## config.mk

```make
export PLATFORM = ihp-sg13g2
export DESIGN_NAME = time_edit_ctrl
export DESIGN_NICKNAME = d
export VERILOG_FILES = /design/src/rtl/time_edit_ctrl.sv
export SDC_FILE = /design/constraint.sdc
export NUM_CORES = 1
export LEC_CHECK = 0
export BUFFER_PORTS_ARGS = -buffer_cell sg13g2_buf_4
export CORE_UTILIZATION = 44
export CTS_BUF_LIST = sg13g2_buf_16
export CTS_CLUSTER_DIAMETER = 200
export DETAILED_ROUTE_END_ITERATION = 16
export PLACE_DENSITY = 0.66
export SLEW_MARGIN = 30
export SYNTH_ARGS = -nofsm -noshare
export SYNTH_HDL_FRONTEND = slang
export SYNTH_SLANG_ARGS = --single-unit
```

## constraint.sdc

```tcl
create_clock -name clk -period 2.1 [get_ports clk]
set_clock_uncertainty 0.2 [all_clocks]
set_input_delay 0.105 -clock clk [delete_from_list [all_inputs] [get_ports clk]]
set_output_delay 0.105 -clock clk [all_outputs]
set_load 0.005 [all_outputs]
```

## src/rtl/time_edit_ctrl.sv

```systemverilog
// Time-setting controller: IDLE shows live RTC time, LOAD/EDIT adjust a BCD copy, COMMIT writes it back.
// Optional macro TIME_EDIT_TIMEOUT_EN enables an idle-abort counter in EDIT (TIMEOUT_CYCLES).
module time_edit_ctrl #(
  parameter int unsigned TIMEOUT_CYCLES = 100000000
) (
  input  logic       clk,
  input  logic       reset,
  input  logic       prog_req,
  input  logic       btn_up,
  input  logic       btn_down,
  input  logic       btn_left,
  input  logic       btn_right,
  input  logic [7:0] rtc_hour,
  input  logic [7:0] rtc_min,
  input  logic [7:0] rtc_sec,
  output logic [7:0] hour_out1,
  output logic [7:0] hour_out2,
  output logic [7:0] hour_out3,
  output logic       programar_on,
  output logic [3:0] direccion_actual_pantalla,
  output logic       wr_req,
  output logic [1:0] wr_addr,
  output logic [7:0] wr_data,
  input  logic       wr_ack
);

  localparam logic [1:0] IDLE   = 2'd0;
  localparam logic [1:0] LOAD   = 2'd1;
  localparam logic [1:0] EDIT   = 2'd2;
  localparam logic [1:0] COMMIT = 2'd3;

  localparam logic [7:0] HOUR_MAX = 8'h23;
  localparam logic [7:0] MS_MAX   = 8'h59;

  logic [1:0] state;
  logic [7:0] live_hour, live_min, live_sec;
  logic [7:0] edit_hour, edit_min, edit_sec;
  logic [1:0] field;
  logic [1:0] index;
  logic       gap;

  logic       step_up, step_down, move_left, move_right;
  logic [7:0] sel_val, sel_max, sel_next;
  logic [1:0] field_next;

  function automatic logic [7:0] bcd_inc(input logic [7:0] v, input logic [7:0] max);
    if (v == max) return 8'h00;
    if (v[3:0] == 4'd9) return {v[7:4] + 4'd1, 4'd0};
    return v + 8'd1;
  endfunction

  function automatic logic [7:0] bcd_dec(input logic [7:0] v, input logic [7:0] max);
    if (v == 8'h00) return max;
    if (v[3:0] == 4'd0) return {v[7:4] - 4'd1, 4'd9};
    return v - 8'd1;
  endfunction

  // Anything that is not a legal BCD value within range loads as zero.
  function automatic logic [7:0] bcd_fix(input logic [7:0] v, input logic [7:0] max);
    if (v[7:4] > 4'd9 || v[3:0] > 4'd9 || v > max) return 8'h00;
    return v;
  endfunction

  assign step_up    = btn_up & ~btn_down;
  assign step_down  = btn_down & ~btn_up;
  assign move_right = btn_right & ~btn_left;
  assign move_left  = btn_left & ~btn_right;

  always_comb begin
    sel_val = edit_sec;
    sel_max = MS_MAX;
    case (field)
      2'd0: begin
        sel_val = edit_hour;
        sel_max = HOUR_MAX;
      end
      2'd1: sel_val = edit_min;
      default: sel_val = edit_sec;
    endcase
    sel_next = sel_val;
    if (step_up) sel_next = bcd_inc(sel_val, sel_max);
    else if (step_down) sel_next = bcd_dec(sel_val, sel_max);

    field_next = field;
    if (move_right) field_next = (field == 2'd2) ? 2'd0 : field + 2'd1;
    else if (move_left) field_next = (field == 2'd0) ? 2'd2 : field - 2'd1;
  end

`ifdef TIME_EDIT_TIMEOUT_EN
  localparam int CNT_W = $clog2(TIMEOUT_CYCLES + 1);
  logic [CNT_W-1:0] idle_cnt;
  logic             any_btn;
  logic             timed_out;

  assign any_btn   = btn_up | btn_down | btn_left | btn_right;
  assign timed_out = !any_btn && (idle_cnt == CNT_W'(TIMEOUT_CYCLES - 1));

  // The counter only runs in EDIT and never passes TIMEOUT_CYCLES-1, so it cannot wrap.
  always_ff @(posedge clk or negedge reset) begin
    if (!reset) begin
      idle_cnt <= '0;
    end else if (state == LOAD) begin
      idle_cnt <= '0;
    end else if (state == EDIT) begin
      if (any_btn || timed_out) idle_cnt <= '0;
      else idle_cnt <= idle_cnt + 1'b1;
    end
  end
`else
  logic timed_out;
  assign timed_out = 1'b0;
`endif

  always_ff @(posedge clk or negedge reset) begin
    if (!reset) begin
      state     <= IDLE;
      live_hour <= 8'h00;
      live_min  <= 8'h00;
      live_sec  <= 8'h00;
      edit_hour <= 8'h00;
      edit_min  <= 8'h00;
      edit_sec  <= 8'h00;
      field     <= 2'd0;
      index     <= 2'd0;
      gap       <= 1'b0;
    end else begin
      live_hour <= rtc_hour;
      live_min  <= rtc_min;
      live_sec  <= rtc_sec;
      case (state)
        IDLE: begin
          if (prog_req) state <= LOAD;
        end
        LOAD: begin
          edit_hour <= bcd_fix(rtc_hour, HOUR_MAX);
          edit_min  <= bcd_fix(rtc_min, MS_MAX);
          edit_sec  <= bcd_fix(rtc_sec, MS_MAX);
          field     <= 2'd0;
          state     <= EDIT;
        end
        EDIT: begin
          if (prog_req) begin
            state <= COMMIT;
            index <= 2'd0;
            gap   <= 1'b0;
          end else if (timed_out) begin
            state <= IDLE;
            field <= 2'd0;
          end else begin
            case (field)
              2'd0: edit_hour <= sel_next;
              2'd1: edit_min  <= sel_next;
              default: edit_sec <= sel_next;
            endcase
            field <= field_next;
          end
        end
        default: begin
          // One dead cycle after every acknowledge before the next byte goes out.
          if (gap) begin
            gap <= 1'b0;
            if (index == 2'd2) begin
              state <= IDLE;
              index <= 2'd0;
              field <= 2'd0;
            end else begin
              index <= index + 2'd1;
            end
          end else if (wr_ack) begin
            gap <= 1'b1;
          end
        end
      endcase
    end
  end

  always_comb begin
    hour_out1                 = live_hour;
    hour_out2                 = live_min;
    hour_out3                 = live_sec;
    programar_on              = 1'b0;
    direccion_actual_pantalla = 4'd0;
    wr_req                    = 1'b0;
    wr_addr                   = 2'd0;
    wr_data                   = 8'h00;
    if (state != IDLE) begin
      hour_out1                 = edit_hour;
      hour_out2                 = edit_min;
      hour_out3                 = edit_sec;
      programar_on              = 1'b1;
      direccion_actual_pantalla = {2'b00, field};
    end
    if (state == COMMIT) begin
      wr_req  = !gap;
      wr_addr = index;
      case (index)
        2'd0: wr_data = edit_hour;
        2'd1: wr_data = edit_min;
        default: wr_data = edit_sec;
      endcase
    end
  end

endmodule
```

Word level (Yosys, flattened, before mapping) --
Index checks and enable logic that the tools add are counted.
Operators by class: divide/modulo/power cells 0, bitwise logic cells 10, reduce and logical (&&, ||, !) cells 28, shift operators 0, $add $sub $neg 7, multipliers 0, mux-type cells 73, magnitude comparators 9, equality and inequality tests 16
Operators with widths (number):
- $mux 8 | 26
- $pmux 8 s2 | 5
- $mux 2 | 14
- $gt 4x4->1 const B | 6
- $mux 1 | 23
- $gt 8x7->1 const B | 2
- $pmux 2 s3 | 2
- $reduce_and 3->1 | 4
- $ne 2x2->1 const B | 5
- $add 8x1->8 const B | 1
- $eq 2x2->1 const B | 4
- $eq 8x8->1 | 1
- $gt 8x6->1 const B | 1
- $logic_not 8->1 | 1
- $reduce_bool 4->1 | 2
- $sub 8x1->8 const B | 1
- $mux 7 | 1
- $eq 2x1->1 const B | 3
- $logic_not 2->1 | 3
- $logic_or 1x1->1 | 6
- $not 1->1 | 6
- $reduce_bool 2->1 | 3
- $reduce_bool 3->1 | 2
- $reduce_and 5->1 | 1
- 15 further kinds | 20
Storage, ports and cells: output and inout bits 40, bits in latches 0, input port bits 32, memories 0, ROM bits 0, RAM bits 0, register bits 55

Longest topological paths before layout --
Gate-level depths: netlist (run 1).
depth in word-level cells 16, depth in mapped cells 10, depth with buffers taken out 7

Worst setup path after synthesis (run 1) --
Ideal clock, no wire load.
kind flip-flop to flip-flop, start reg field[0], end reg edit_sec[6], stages on the path, launching flop included 10, period minus slack after synthesis 1.713 ns, data arrival time 1.384 ns, setup slack 0.387 ns, cells stage by stage dfrbpq_1 buf_16 mux2_2 o21ai_1 buf_4 nand4_1 nor4_2 nor3_1 a221oi_1 o21ai_1
On the way: longest elaborated chain between the ends 14, elaborated cells on any way between the ends 39, classes of those cells 4 x add/sub; 4 x eq/ne; 26 x mux; 5 x reduce/logical
RTL lines:
- from (decl) | RTL line 38 | logic [1:0] field;
- from (signal assigned) | RTL line 155 | field <= field_next;
- $eq 2x1->1 / $logic_not 2->1 (equally long branches) | RTL line 72, 150
- $pmux 8 s2 | RTL line 72 | case (field)
- $logic_not 4->1 | RTL line 54 | if (v[3:0] == 4'd0) return {v[7:4] - 4'd1, 4'd9};
- $mux 1 (2 in series) | RTL line 54
- $mux 1 | RTL line 82 | else if (step_down) sel_next = bcd_dec(sel_val, sel_max);
- $mux 1 | RTL line 81 | if (step_up) sel_next = bcd_inc(sel_val, sel_max);
- $mux 8 | RTL line 55 | return v - 8'd1;
- $mux 8 | RTL line 54
- $mux 8 | RTL line 82
- $mux 8 | RTL line 81
- $mux 8 | RTL line 150 | case (field)
- $mux 8 | RTL line 142 | if (prog_req) begin
- $pmux 8 s2 | RTL line 130 | case (state)
- to (signal assigned) | RTL line 137 | edit_sec <= bcd_fix(rtc_sec, MS_MAX);
- to (signal assigned) | RTL line 153 | default: edit_sec <= sel_next;
- to (decl) | RTL line 37 | logic [7:0] edit_hour, edit_min, edit_sec;
Several ways; a longest one is shown, not always the timed one. The select of a mux whose other input is x is not followed. A chain may end at the register's enable or synchronous reset.

Final worst setup path (run 1) --
start reg field[0], end reg edit_sec[2]
Same word-level chain as after synthesis.

==> results.toml, run 1 <==
[timing]
fin_crit_ns = 1.99
drv_slew = 0
tightest_slew_ns = 0.521
fmax_mhz = 503
hold_ws_ns = 0.0739
rsz0062_at_grt = "no"
hold_violations = 0
setup_tns_ns = 0
max_slew_margin = 0.792
period_share = 0.946
drv_fanout = 0
setup_ws_ns = 0.114
setup_viol = 0

[yosys]
synth_top_area_frac = 0.420
synthMostInstantiatedCell = "dfrbpq_1"
synth_top_area_cell = "dfrbpq_1"
yosys_most_used_dff = "dfrbpq_1"
synth_common_cells = "55 x dfrbpq_1, 51 x o21ai_1, 46 x nand2_1"
synth_cell_types = 35
yosysSeqAreaShare = 0.420
syn_area_sq_um = 6420
yosysWarnings = 1
ys_top_cells_by_area = "dfrbpq_1 42%, o21ai_1 7.2%, mux2_1 7.1%, a21oi_1 5.2%, nand2_1 5.2%"
synth-seq-cells = 55
netlist_instances = 431
syn_avg_cell_area_sq_um = 14.9

[cts]
clk_latency_ns = 0.16
cts_tree = "done"
cts.sinks = 55
htree_num_levels = 3
cts_buffers = 9
clock_path_buffers = 2
root_buffer = "buf_16"
clkTransAtPathRegs_ns = 0.02

[routing]
drt_iter0_markers = 274
drt_pass1_iterations = 4
postRouteAntennaNets = 0
via_per_inst = 6.55
route.detailed.drc = 0
via_count = 3585
wl_per_cell_microns = 28.4
drt_wl_total_microns = 15500

[setup_path]
cp_slowest_cell = "dfrbpq_1"
cp.depth = 9
worst_ep_arrival_time_ns = 1.82
slowest_delay_ns = 0.28
critPathRequiredTime_ns = 1.93
crit_family = "compound AO/OA/AOI/OAI gates"
crit_chain = "buf_1 > buf_1 > nand3b_1 > o21ai_1 > and4_1 > a221oi_1 > a221oi_1 > nand2b_1 > a22oi_1"
crit_fanout = 8
path_class = "reg -> reg"
start_kind = "flop"
r2r_cells = 9
cp.buffers_inverters = 2
crit_path_end_kind = "flop"

[floorplan]
dieHeight_microns = 156
rows = 31
taps = 0
dieArea_sq_um = 24300
core_sq_um = 14100
die_w_microns = 156
design.portCount = 72
initial_utilization = 0.455

[pwr]
p_per_area_nw_per_um2 = 593
switchingPower_mw = 1.53
switching_share = 0.313
combinationalPowerShare = 0.418
p_int_mw = 3.37
seqPwrFrac = 0.396
ir_drop_mv = 7.72
p_leak_nw = 421
p_clk_frac = 0.186

[global_routing]
track_usage = 0.0877
grt_max_degree = 9
gr-total-overflow = 0
grt_pass1_wl_microns = 24100
grt_pass1_vias = 3587
antenna_found_initial = 0

[worst_hold_path]
holdPathStages = 4
hold_path_class = "in -> reg"

[finish]
fin_nets = 580
design_area_sq_um = 8270
antennaDiodeCount = 0
layoutNonFillerInstCount = 547
drive_above_1_share = 0.163
synthToLayoutAreaGrowth_pct = 28.7

[outcome]
status = "complete, no violations"

[placed_design]
placed_cell_area_sq_um = 7390
portBuffers = 69
dp.cells = 509
pre_cts_slack_ns = 0.164
gp_congestion = 0.518
dp_hpwl_microns = 12500

[job]
maxCapViolCount = 0
==> sequential cells by signal, indices dropped and copies added, names as in the netlist <==
register and flops:
edit_hour 8, edit_min 8, edit_sec 8, live_hour 8
live_min 8, live_sec 8, field 2, index 2
state 2, gap 1
==> cell usage in the layout (no fill, tap or decap), drive strengths merged, types with 4 or more instances in the layout <==
master       instances
dfrbpq              55
a221oi              12
a21o                 9
nand4                6
nor4                 6
a22oi               16
nand2               46
a21oi               38
dlygate4sd3         27
nand2b              10
and2                 7
nor3                12
mux2                27
buf                126
nor2                22
inv                 25
o21ai               51
nor2b               14
nand3               17
xnor2                4
==> stage by stage <==
stage          total power [mW]  utilization
2_1_floorplan              3.15            -
3_3_place_gp               3.93        0.524
3_5_place_dp               3.94        0.524
4_1_cts                    4.89        0.584
5_1_grt                    5.19        0.586
6_report                   4.90        0.586
==> area by class of cell <==
class / count / area (sq um)
fill: 781 / 5850
multi-input combinational: 312 / 3220
sequential: 55 / 2690
timing repair buffer: 144 / 1800
clock buffer: 9 / 408
inverter: 24 / 132
tie: 2 / 14.5
clock inverter: 1 / 5.44
==> power by group through the flow <==
stage                     registers [mW]  clock network, mW  logic (mW)
after floorplan                     1.85                  0        1.31
after global placement              1.95                  0        1.98
after detailed placement            1.95                  0        1.99
after CTS                           1.94              0.919        2.03
after global routing                1.97              0.957        2.26
final                               1.94              0.910        2.05
==> worst reg2reg max path, delay by kind of cell (launching register included) <==
family	cells	stage delay, ns
AOI/OAI and AO/OA	4	0.59
DFF	1	0.28
buffers and inverters	2	0.29
and+or+nand+nor	3	0.51
==> path summary, 6_finish.rpt <==
path,from,slack (ns),end
max,field[0]$_DFFE_PN0P_,0.11,edit_sec[2]$_DFFE_PN0P_
min,btn_down,0.07,edit_sec[7]$_DFFE_PN0P_
max reg2reg,field[0]$_DFFE_PN0P_,0.11,edit_sec[2]$_DFFE_PN0P_
min reg2reg,state[0]$_DFFE_PN0P_,0.15,state[0]$_DFFE_PN0P_
max in group asynchronous,reset,0.89,edit_sec[0]$_DFFE_PN0P_
min in group asynchronous,reset,0.30,live_sec[5]$_DFF_PN0_
==> cells by family after synthesis <==
logic type | after synthesis | synth area share
flip-flops | 55 | 0.420
other | 1 | 0.00113
buffers and inverters | 63 | 0.0805
AO/OA/AOI/OAI | 126 | 0.199
AND/OR/NAND/NOR | 154 | 0.212
multiplexers | 27 | 0.0768
XOR/XNOR | 5 | 0.0113
==> routing by layer <==
metal	GRT usage	wire length, microns	up-vias
Metal1	-	-	1792
Metal4	0.00188	688	2
Metal5	0	12	-
Metal2	0.218	7880	1661
Metal3	0.140	6950	130
==> timing repair <==
action,CTS,global route
setup buffers,0,1
hold buffers,27,0
setup endpoints to repair,0,3
resized for setup,0,2
hold endpoints to repair,46,0
Power figures use the tool's default switching activity.
==> inputs of run 2 (changes only) <==
Settings changed: CORE_UTILIZATION 44 to 57, PLACE_DENSITY 0.66 to 0.82.
==> run 2 against run 1 <==
Global-route usage grew 2.3 points. Worst setup slack better by 0.022 ns. Total power increased by 2.2%. Cell area increased by 0.90%. Combinational power up 4%. Critical path depth increased by 1. Flip-flop and latch count is the same. Core utilization grew 19 points. Worst hold slack lost 0.0075 ns. Maximum frequency up 1.1%. Critical path type unchanged. Largest power group unchanged. Highest routed layer unchanged.
==> results.toml, run 2 (synthesis gave the netlist of run 1 again) <==
[routing]
drt_pass1_iterations = 5
drt_iter0_markers = 354
postRouteAntennaNets = 0
via_count = 3772
drt_wl_total_microns = 16100
route.detailed.drc = 0
via_per_inst = 6.80
wl_per_cell_microns = 28.9

[finish]
fillCellCount = 444
drive_above_1_share = 0.162
synthToLayoutAreaGrowth_pct = 29.9
layout_common_cells = "72 x buf_4, 55 x dfrbpq_1, 51 x o21ai_1, 51 x buf_1, 46 x nand2_1"
final_common_cell = "buf_4"
antennaDiodeCount = 0
fin_nets = 588
layoutNonFillerInstCount = 555

[global_routing]
gr-total-overflow = 0
grt_max_degree = 9
grt_pass1_wl_microns = 24800
track_usage = 0.110
antenna_found_initial = 0
grt_pass1_vias = 3591

[floorplan]
rows = 27
taps = 0
core_sq_um = 10800
initial_utilization = 0.596
dieHeight_microns = 141
design.portCount = 72
dieArea_sq_um = 19900
die_w_microns = 141

[timing]
tightest_slew_ns = 0.487
setup_tns_ns = 0
fmax_mhz = 509
setup_viol = 0
hold_ws_ns = 0.0664
rsz0062_at_grt = "no"
period_share = 0.935
drv_fanout = 0
hold_violations = 0
max_slew_margin = 0.806
drv_slew = 0
fin_crit_ns = 1.96

[job]
maxCapViolCount = 0

[cts]
clk_latency_ns = 0.16
cts.sinks = 55
clkTransAtPathRegs_ns = 0.02
htree_num_levels = 3
clock_path_buffers = 2
root_buffer = "buf_16"
cts_buffers = 9
cts_tree = "done"

[setup_path]
cp.buffers_inverters = 4
crit_top_cell = "buf_1"
slowest_delay_ns = 0.25
reg2reg_slack_ns = 0.14
crit_chain = "inv_2 > buf_1 > mux2_2 > xnor2_1 > nand3_1 > xor2_1 > a221oi_1 > buf_2 > buf_1 > o21ai_1"
crit_path_end_kind = "flop"
cp_slowest_cell = "dfrbpq_1"
crit_fanout = 8
r2r-end = "edit_min[6]$_DFFE_PN0P_"
start_kind = "flop"
worst_ep_arrival_time_ns = 1.81
path_class = "reg -> reg"
crit_family = "buffers and inverters"
critPathRequiredTime_ns = 1.94
crit-reg2reg-launch = "field[1]$_DFFE_PN0P_"
r2r_cells = 10

[worst_hold_path]
worstHoldStart = "btn_down"
holdPathStages = 4
hold_path_class = "in -> reg"
whs_endpoint = "edit_sec[7]$_DFFE_PN0P_"

[outcome]
status = "complete, no violations"

[placed_design]
dp.cells = 511
portBuffers = 69
gp_congestion = 0.557
dp_hpwl_microns = 12300

[pwr]
p_leak_nw = 225
ir_drop_mv = 9.20
p_per_area_nw_per_um2 = 601
-- run 2: changes by cell type in the layout (fill, tap and decap cells not counted), sizes merged --
cell and delta:
buf +8
-- run 2: power by group --
group          total (mW)  internal, mW  switching, mW
Sequential           1.96          1.75          0.208
Clock               0.923         0.624          0.299
Combinational        2.13          1.02           1.11
Total                5.01          3.40           1.61
-- run 2: per-layer routing --
metal	wire length [microns]	global-route usage	up-vias
Metal5	50	0	-
Metal4	1230	0.00539	6
Metal3	6700	0.163	210
Metal2	8090	0.288	1751
Metal1	-	-	1805
-- run 2: worst max path at each step --
stage,depth (start not counted),end,startpoint,slack (ns)
final,10,edit_min[6]$_DFFE_PN0P_,field[1]$_DFFE_PN0P_,0.14
after global routing,10,edit_hour[4]$_DFFE_PN0P_,field[1]$_DFFE_PN0P_,0.05
after CTS,8,edit_sec[6]$_DFFE_PN0P_,field[1]$_DFFE_PN0P_,0.008
after detailed placement,8,edit_sec[6]$_DFFE_PN0P_,field[1]$_DFFE_PN0P_,0.09
after global placement,7,edit_sec[6]$_DFFE_PN0P_,field[0]$_DFFE_PN0P_,0.18
after floorplan,9,edit_sec[6]$_DFFE_PN0P_,field[0]$_DFFE_PN0P_,0.39
-- run 2: timing repair --
action / in CTS / in global routing
resized for setup: 0 / 1
hold endpoints to repair: 47 / 0
endpoints found under the setup margin: 0 / 7
setup buffers: 0 / 7
hold buffers: 27 / 0
-- run 2: final cells by class --
cell class | count | area, sq um | area share
timing repair buffer | 152 | 1870 | 0.225
clock buffer | 9 | 408 | 0.0489
multi-input combinational | 312 | 3210 | 0.385
clock inverter | 1 | 5.44 | 0.000653
tie | 2 | 14.5 | 0.00174
sequential | 55 | 2690 | 0.323
inverter | 24 | 132 | 0.0159
-- run 2: stage by stage --
stage	instance area [sq um]	power, mW	utilization	setup slack [ns]
2_1_floorplan	6430	3.15	-	0.387
3_3_place_gp	7420	3.90	0.688	0.182
3_5_place_dp	7420	3.95	0.688	0.0916
4_1_cts	8270	4.93	0.768	0.00775
5_1_grt	8340	5.26	0.774	0.0469
6_report	8340	5.01	0.774	0.136
-- run 2: worst reg2reg max path, stage by stage, from the launching register on --
cell      delay (ns)
dfrbpq_1        0.25
inv_2           0.10
buf_1           0.15
mux2_2          0.23
xnor2_1         0.22
nand3_1         0.16
xor2_1          0.13
a221oi_1        0.14
buf_2           0.13
buf_1           0.09
o21ai_1         0.05
==> inputs of run 3 (changes only) <==
--- a/config.mk
+++ b/config.mk
@@ -12,4 +12,5 @@
 export DETAILED_ROUTE_END_ITERATION = 16
 export PLACE_DENSITY = 0.82
+export RECOVER_POWER = 50
 export SLEW_MARGIN = 30
 export SYNTH_ARGS = -nofsm -noshare
==> constraint.sdc (replaced) <==
create_clock -name clk -period 2.1 [get_ports clk]
set_clock_uncertainty 0.2 [all_clocks]
set_input_delay 0.105 -clock clk [delete_from_list [all_inputs] [get_ports clk]]
set_output_delay 0.105 -clock clk [all_outputs]
set_load 0.01 [all_outputs]
==> run 3 against run 2 <==
Register-to-register slack lost 0.04 ns. Cell count shrank 0.90%. Combinational power is essentially flat. Sequential share of layout area grew 0.40 points. Clock power grew 0.4%. Worst hold slack gained 0.0053 ns. Flip-flop and latch count is the same. Count of clock-buffer cells in the layout is the same. Critical path depth shrank 2. Highest routed layer unchanged.
==> results.toml, run 3 (synthesis gave the netlist of run 1 again) <==
[setup_path]
crit_fanout = 8
r2r-end = "edit_min[3]$_DFFE_PN0P_"
critPathRequiredTime_ns = 1.94
reg2reg_slack_ns = 0.1
r2r_cells = 8
start_kind = "flop"
endpoint = "edit_min[3]$_DFFE_PN0P_"
crit_path_end_kind = "flop"
worst_ep_arrival_time_ns = 1.84
path_class = "reg -> reg"
crit_start = "field[1]$_DFFE_PN0P_"
crit-reg2reg-launch = "field[1]$_DFFE_PN0P_"

[pwr]
power_mw = 5.03
p_per_area_nw_per_um2 = 610
ir_drop_mv = 11.0
p_leak_nw = 228

[routing]
metal2_length_microns = 7940
postRouteAntennaNets = 0
wl_metal3_microns = 6640
wl_metal4_microns = 1470
via_count = 3859
drt_iter0_markers = 402
route.detailed.drc = 0
via_per_inst = 7.02
drt_pass1_iterations = 5
drt_wl_total_microns = 16200
wl_per_cell_microns = 29.4

[cts]
clk_latency_ns = 0.16
htree_num_levels = 3
cts_tree = "done"
cts_buffers = 9
cts.sinks = 55
clock_path_buffers = 2
root_buffer = "buf_16"
clkTransAtPathRegs_ns = 0.02

[floorplan]
taps = 0
design.portCount = 72
initial_utilization = 0.596
rows = 27
dieArea_sq_um = 19900
die_w_microns = 141
core_sq_um = 10800
dieHeight_microns = 141

[timing]
drv_fanout = 0
period_share = 0.953
hold_ws_ns = 0.0718
rsz0062_at_grt = "no"
hold_violations = 0
drv_slew = 0
fmax_mhz = 500
setup_tns_ns = 0
fin_crit_ns = 2.00
setup_viol = 0
max_slew_margin = 0.748
tightest_slew_ns = 0.633
setup_ws_ns = 0.0991

[placed_design]
gp_congestion = 0.557
pre_cts_slack_ns = 0.116
placed_cell_area_sq_um = 7410
dp_hpwl_microns = 12100
dp.cells = 510
portBuffers = 69

[finish]
design_area_sq_um = 8240
fillCellCount = 446
synthToLayoutAreaGrowth_pct = 28.3
layout_common_cells = "55 x dfrbpq_1, 53 x buf_1, 51 x o21ai_1"
final_common_cell = "dfrbpq_1"
antennaDiodeCount = 0
drive_above_1_share = 0.113
layoutNonFillerInstCount = 550
fin_nets = 583
multi_input_area_sq_um = 3200
regArea_sq_um = 2690
final_util = 0.764

[global_routing]
gr-total-overflow = 0
grt_pass1_vias = 3592
track_usage = 0.112
grt_pass1_wl_microns = 24800
grt_max_degree = 9
antenna_found_initial = 0

[job]
maxCapViolCount = 0

[worst_hold_path]
holdPathStages = 4
hold_path_class = "in -> reg"

[outcome]
status = "complete, no violations"
run 3: per-layer routing:
metal	vias to the layer above	share of wire	global-route usage
Metal1	1797	-	-
Metal2	1788	0.49	0.297
Metal3	262	0.41	0.161
Metal4	12	0.091	0.00304
Metal5	-	0.0077	0.00218
run 3: what timing repair did:
action	in CTS	in global routing
hold endpoints to repair	47	0
hold buffers	27	0
setup endpoints to repair	0	2
gates resized for setup	0	0
setup buffers	0	3
run 3: final cells by class:
cell class                 instances  area share
clock buffer                       9      0.0495
clock inverter                     1    0.000661
inverter                          24      0.0159
multi-input combinational        312       0.389
sequential                        55       0.327
tie                                2     0.00176
timing repair buffer             147       0.216
run 3: worst min-delay path by stage:
| stage | slack [ns] | endpoint | start |
|---|---|---|---|
| 4_1_cts | 0.05 | edit_sec[7]$_DFFE_PN0P_ | btn_down |
| 6_report | 0.07 | edit_sec[7]$_DFFE_PN0P_ | btn_down |
| 2_1_floorplan | -0.06 | live_hour[0]$_DFF_PN0_ | rtc_hour[0] |
| 3_3_place_gp | 0.000005 | live_min[7]$_DFF_PN0_ | rtc_min[7] |
| 3_5_place_dp | 0.001 | live_sec[7]$_DFF_PN0_ | rtc_sec[7] |
| 5_1_grt | 0.07 | field[0]$_DFFE_PN0P_ | btn_right |
run 3: where the power goes:
group          internal (mW)  switching (mW)  total (mW)
combinational          0.995            1.16        2.15
sequential              1.75           0.199        1.95
clock                  0.624           0.303       0.927
run 3: worst max-delay path: stages (launching register included):
cell	delay, ns
dfrbpq_1	0.23
inv_1	0.16
buf_1	0.16
mux2_2	0.22
xnor2_1	0.24
nand3_1	0.16
a221oi_1	0.26
nor2b_1	0.19
nor3_1	0.06
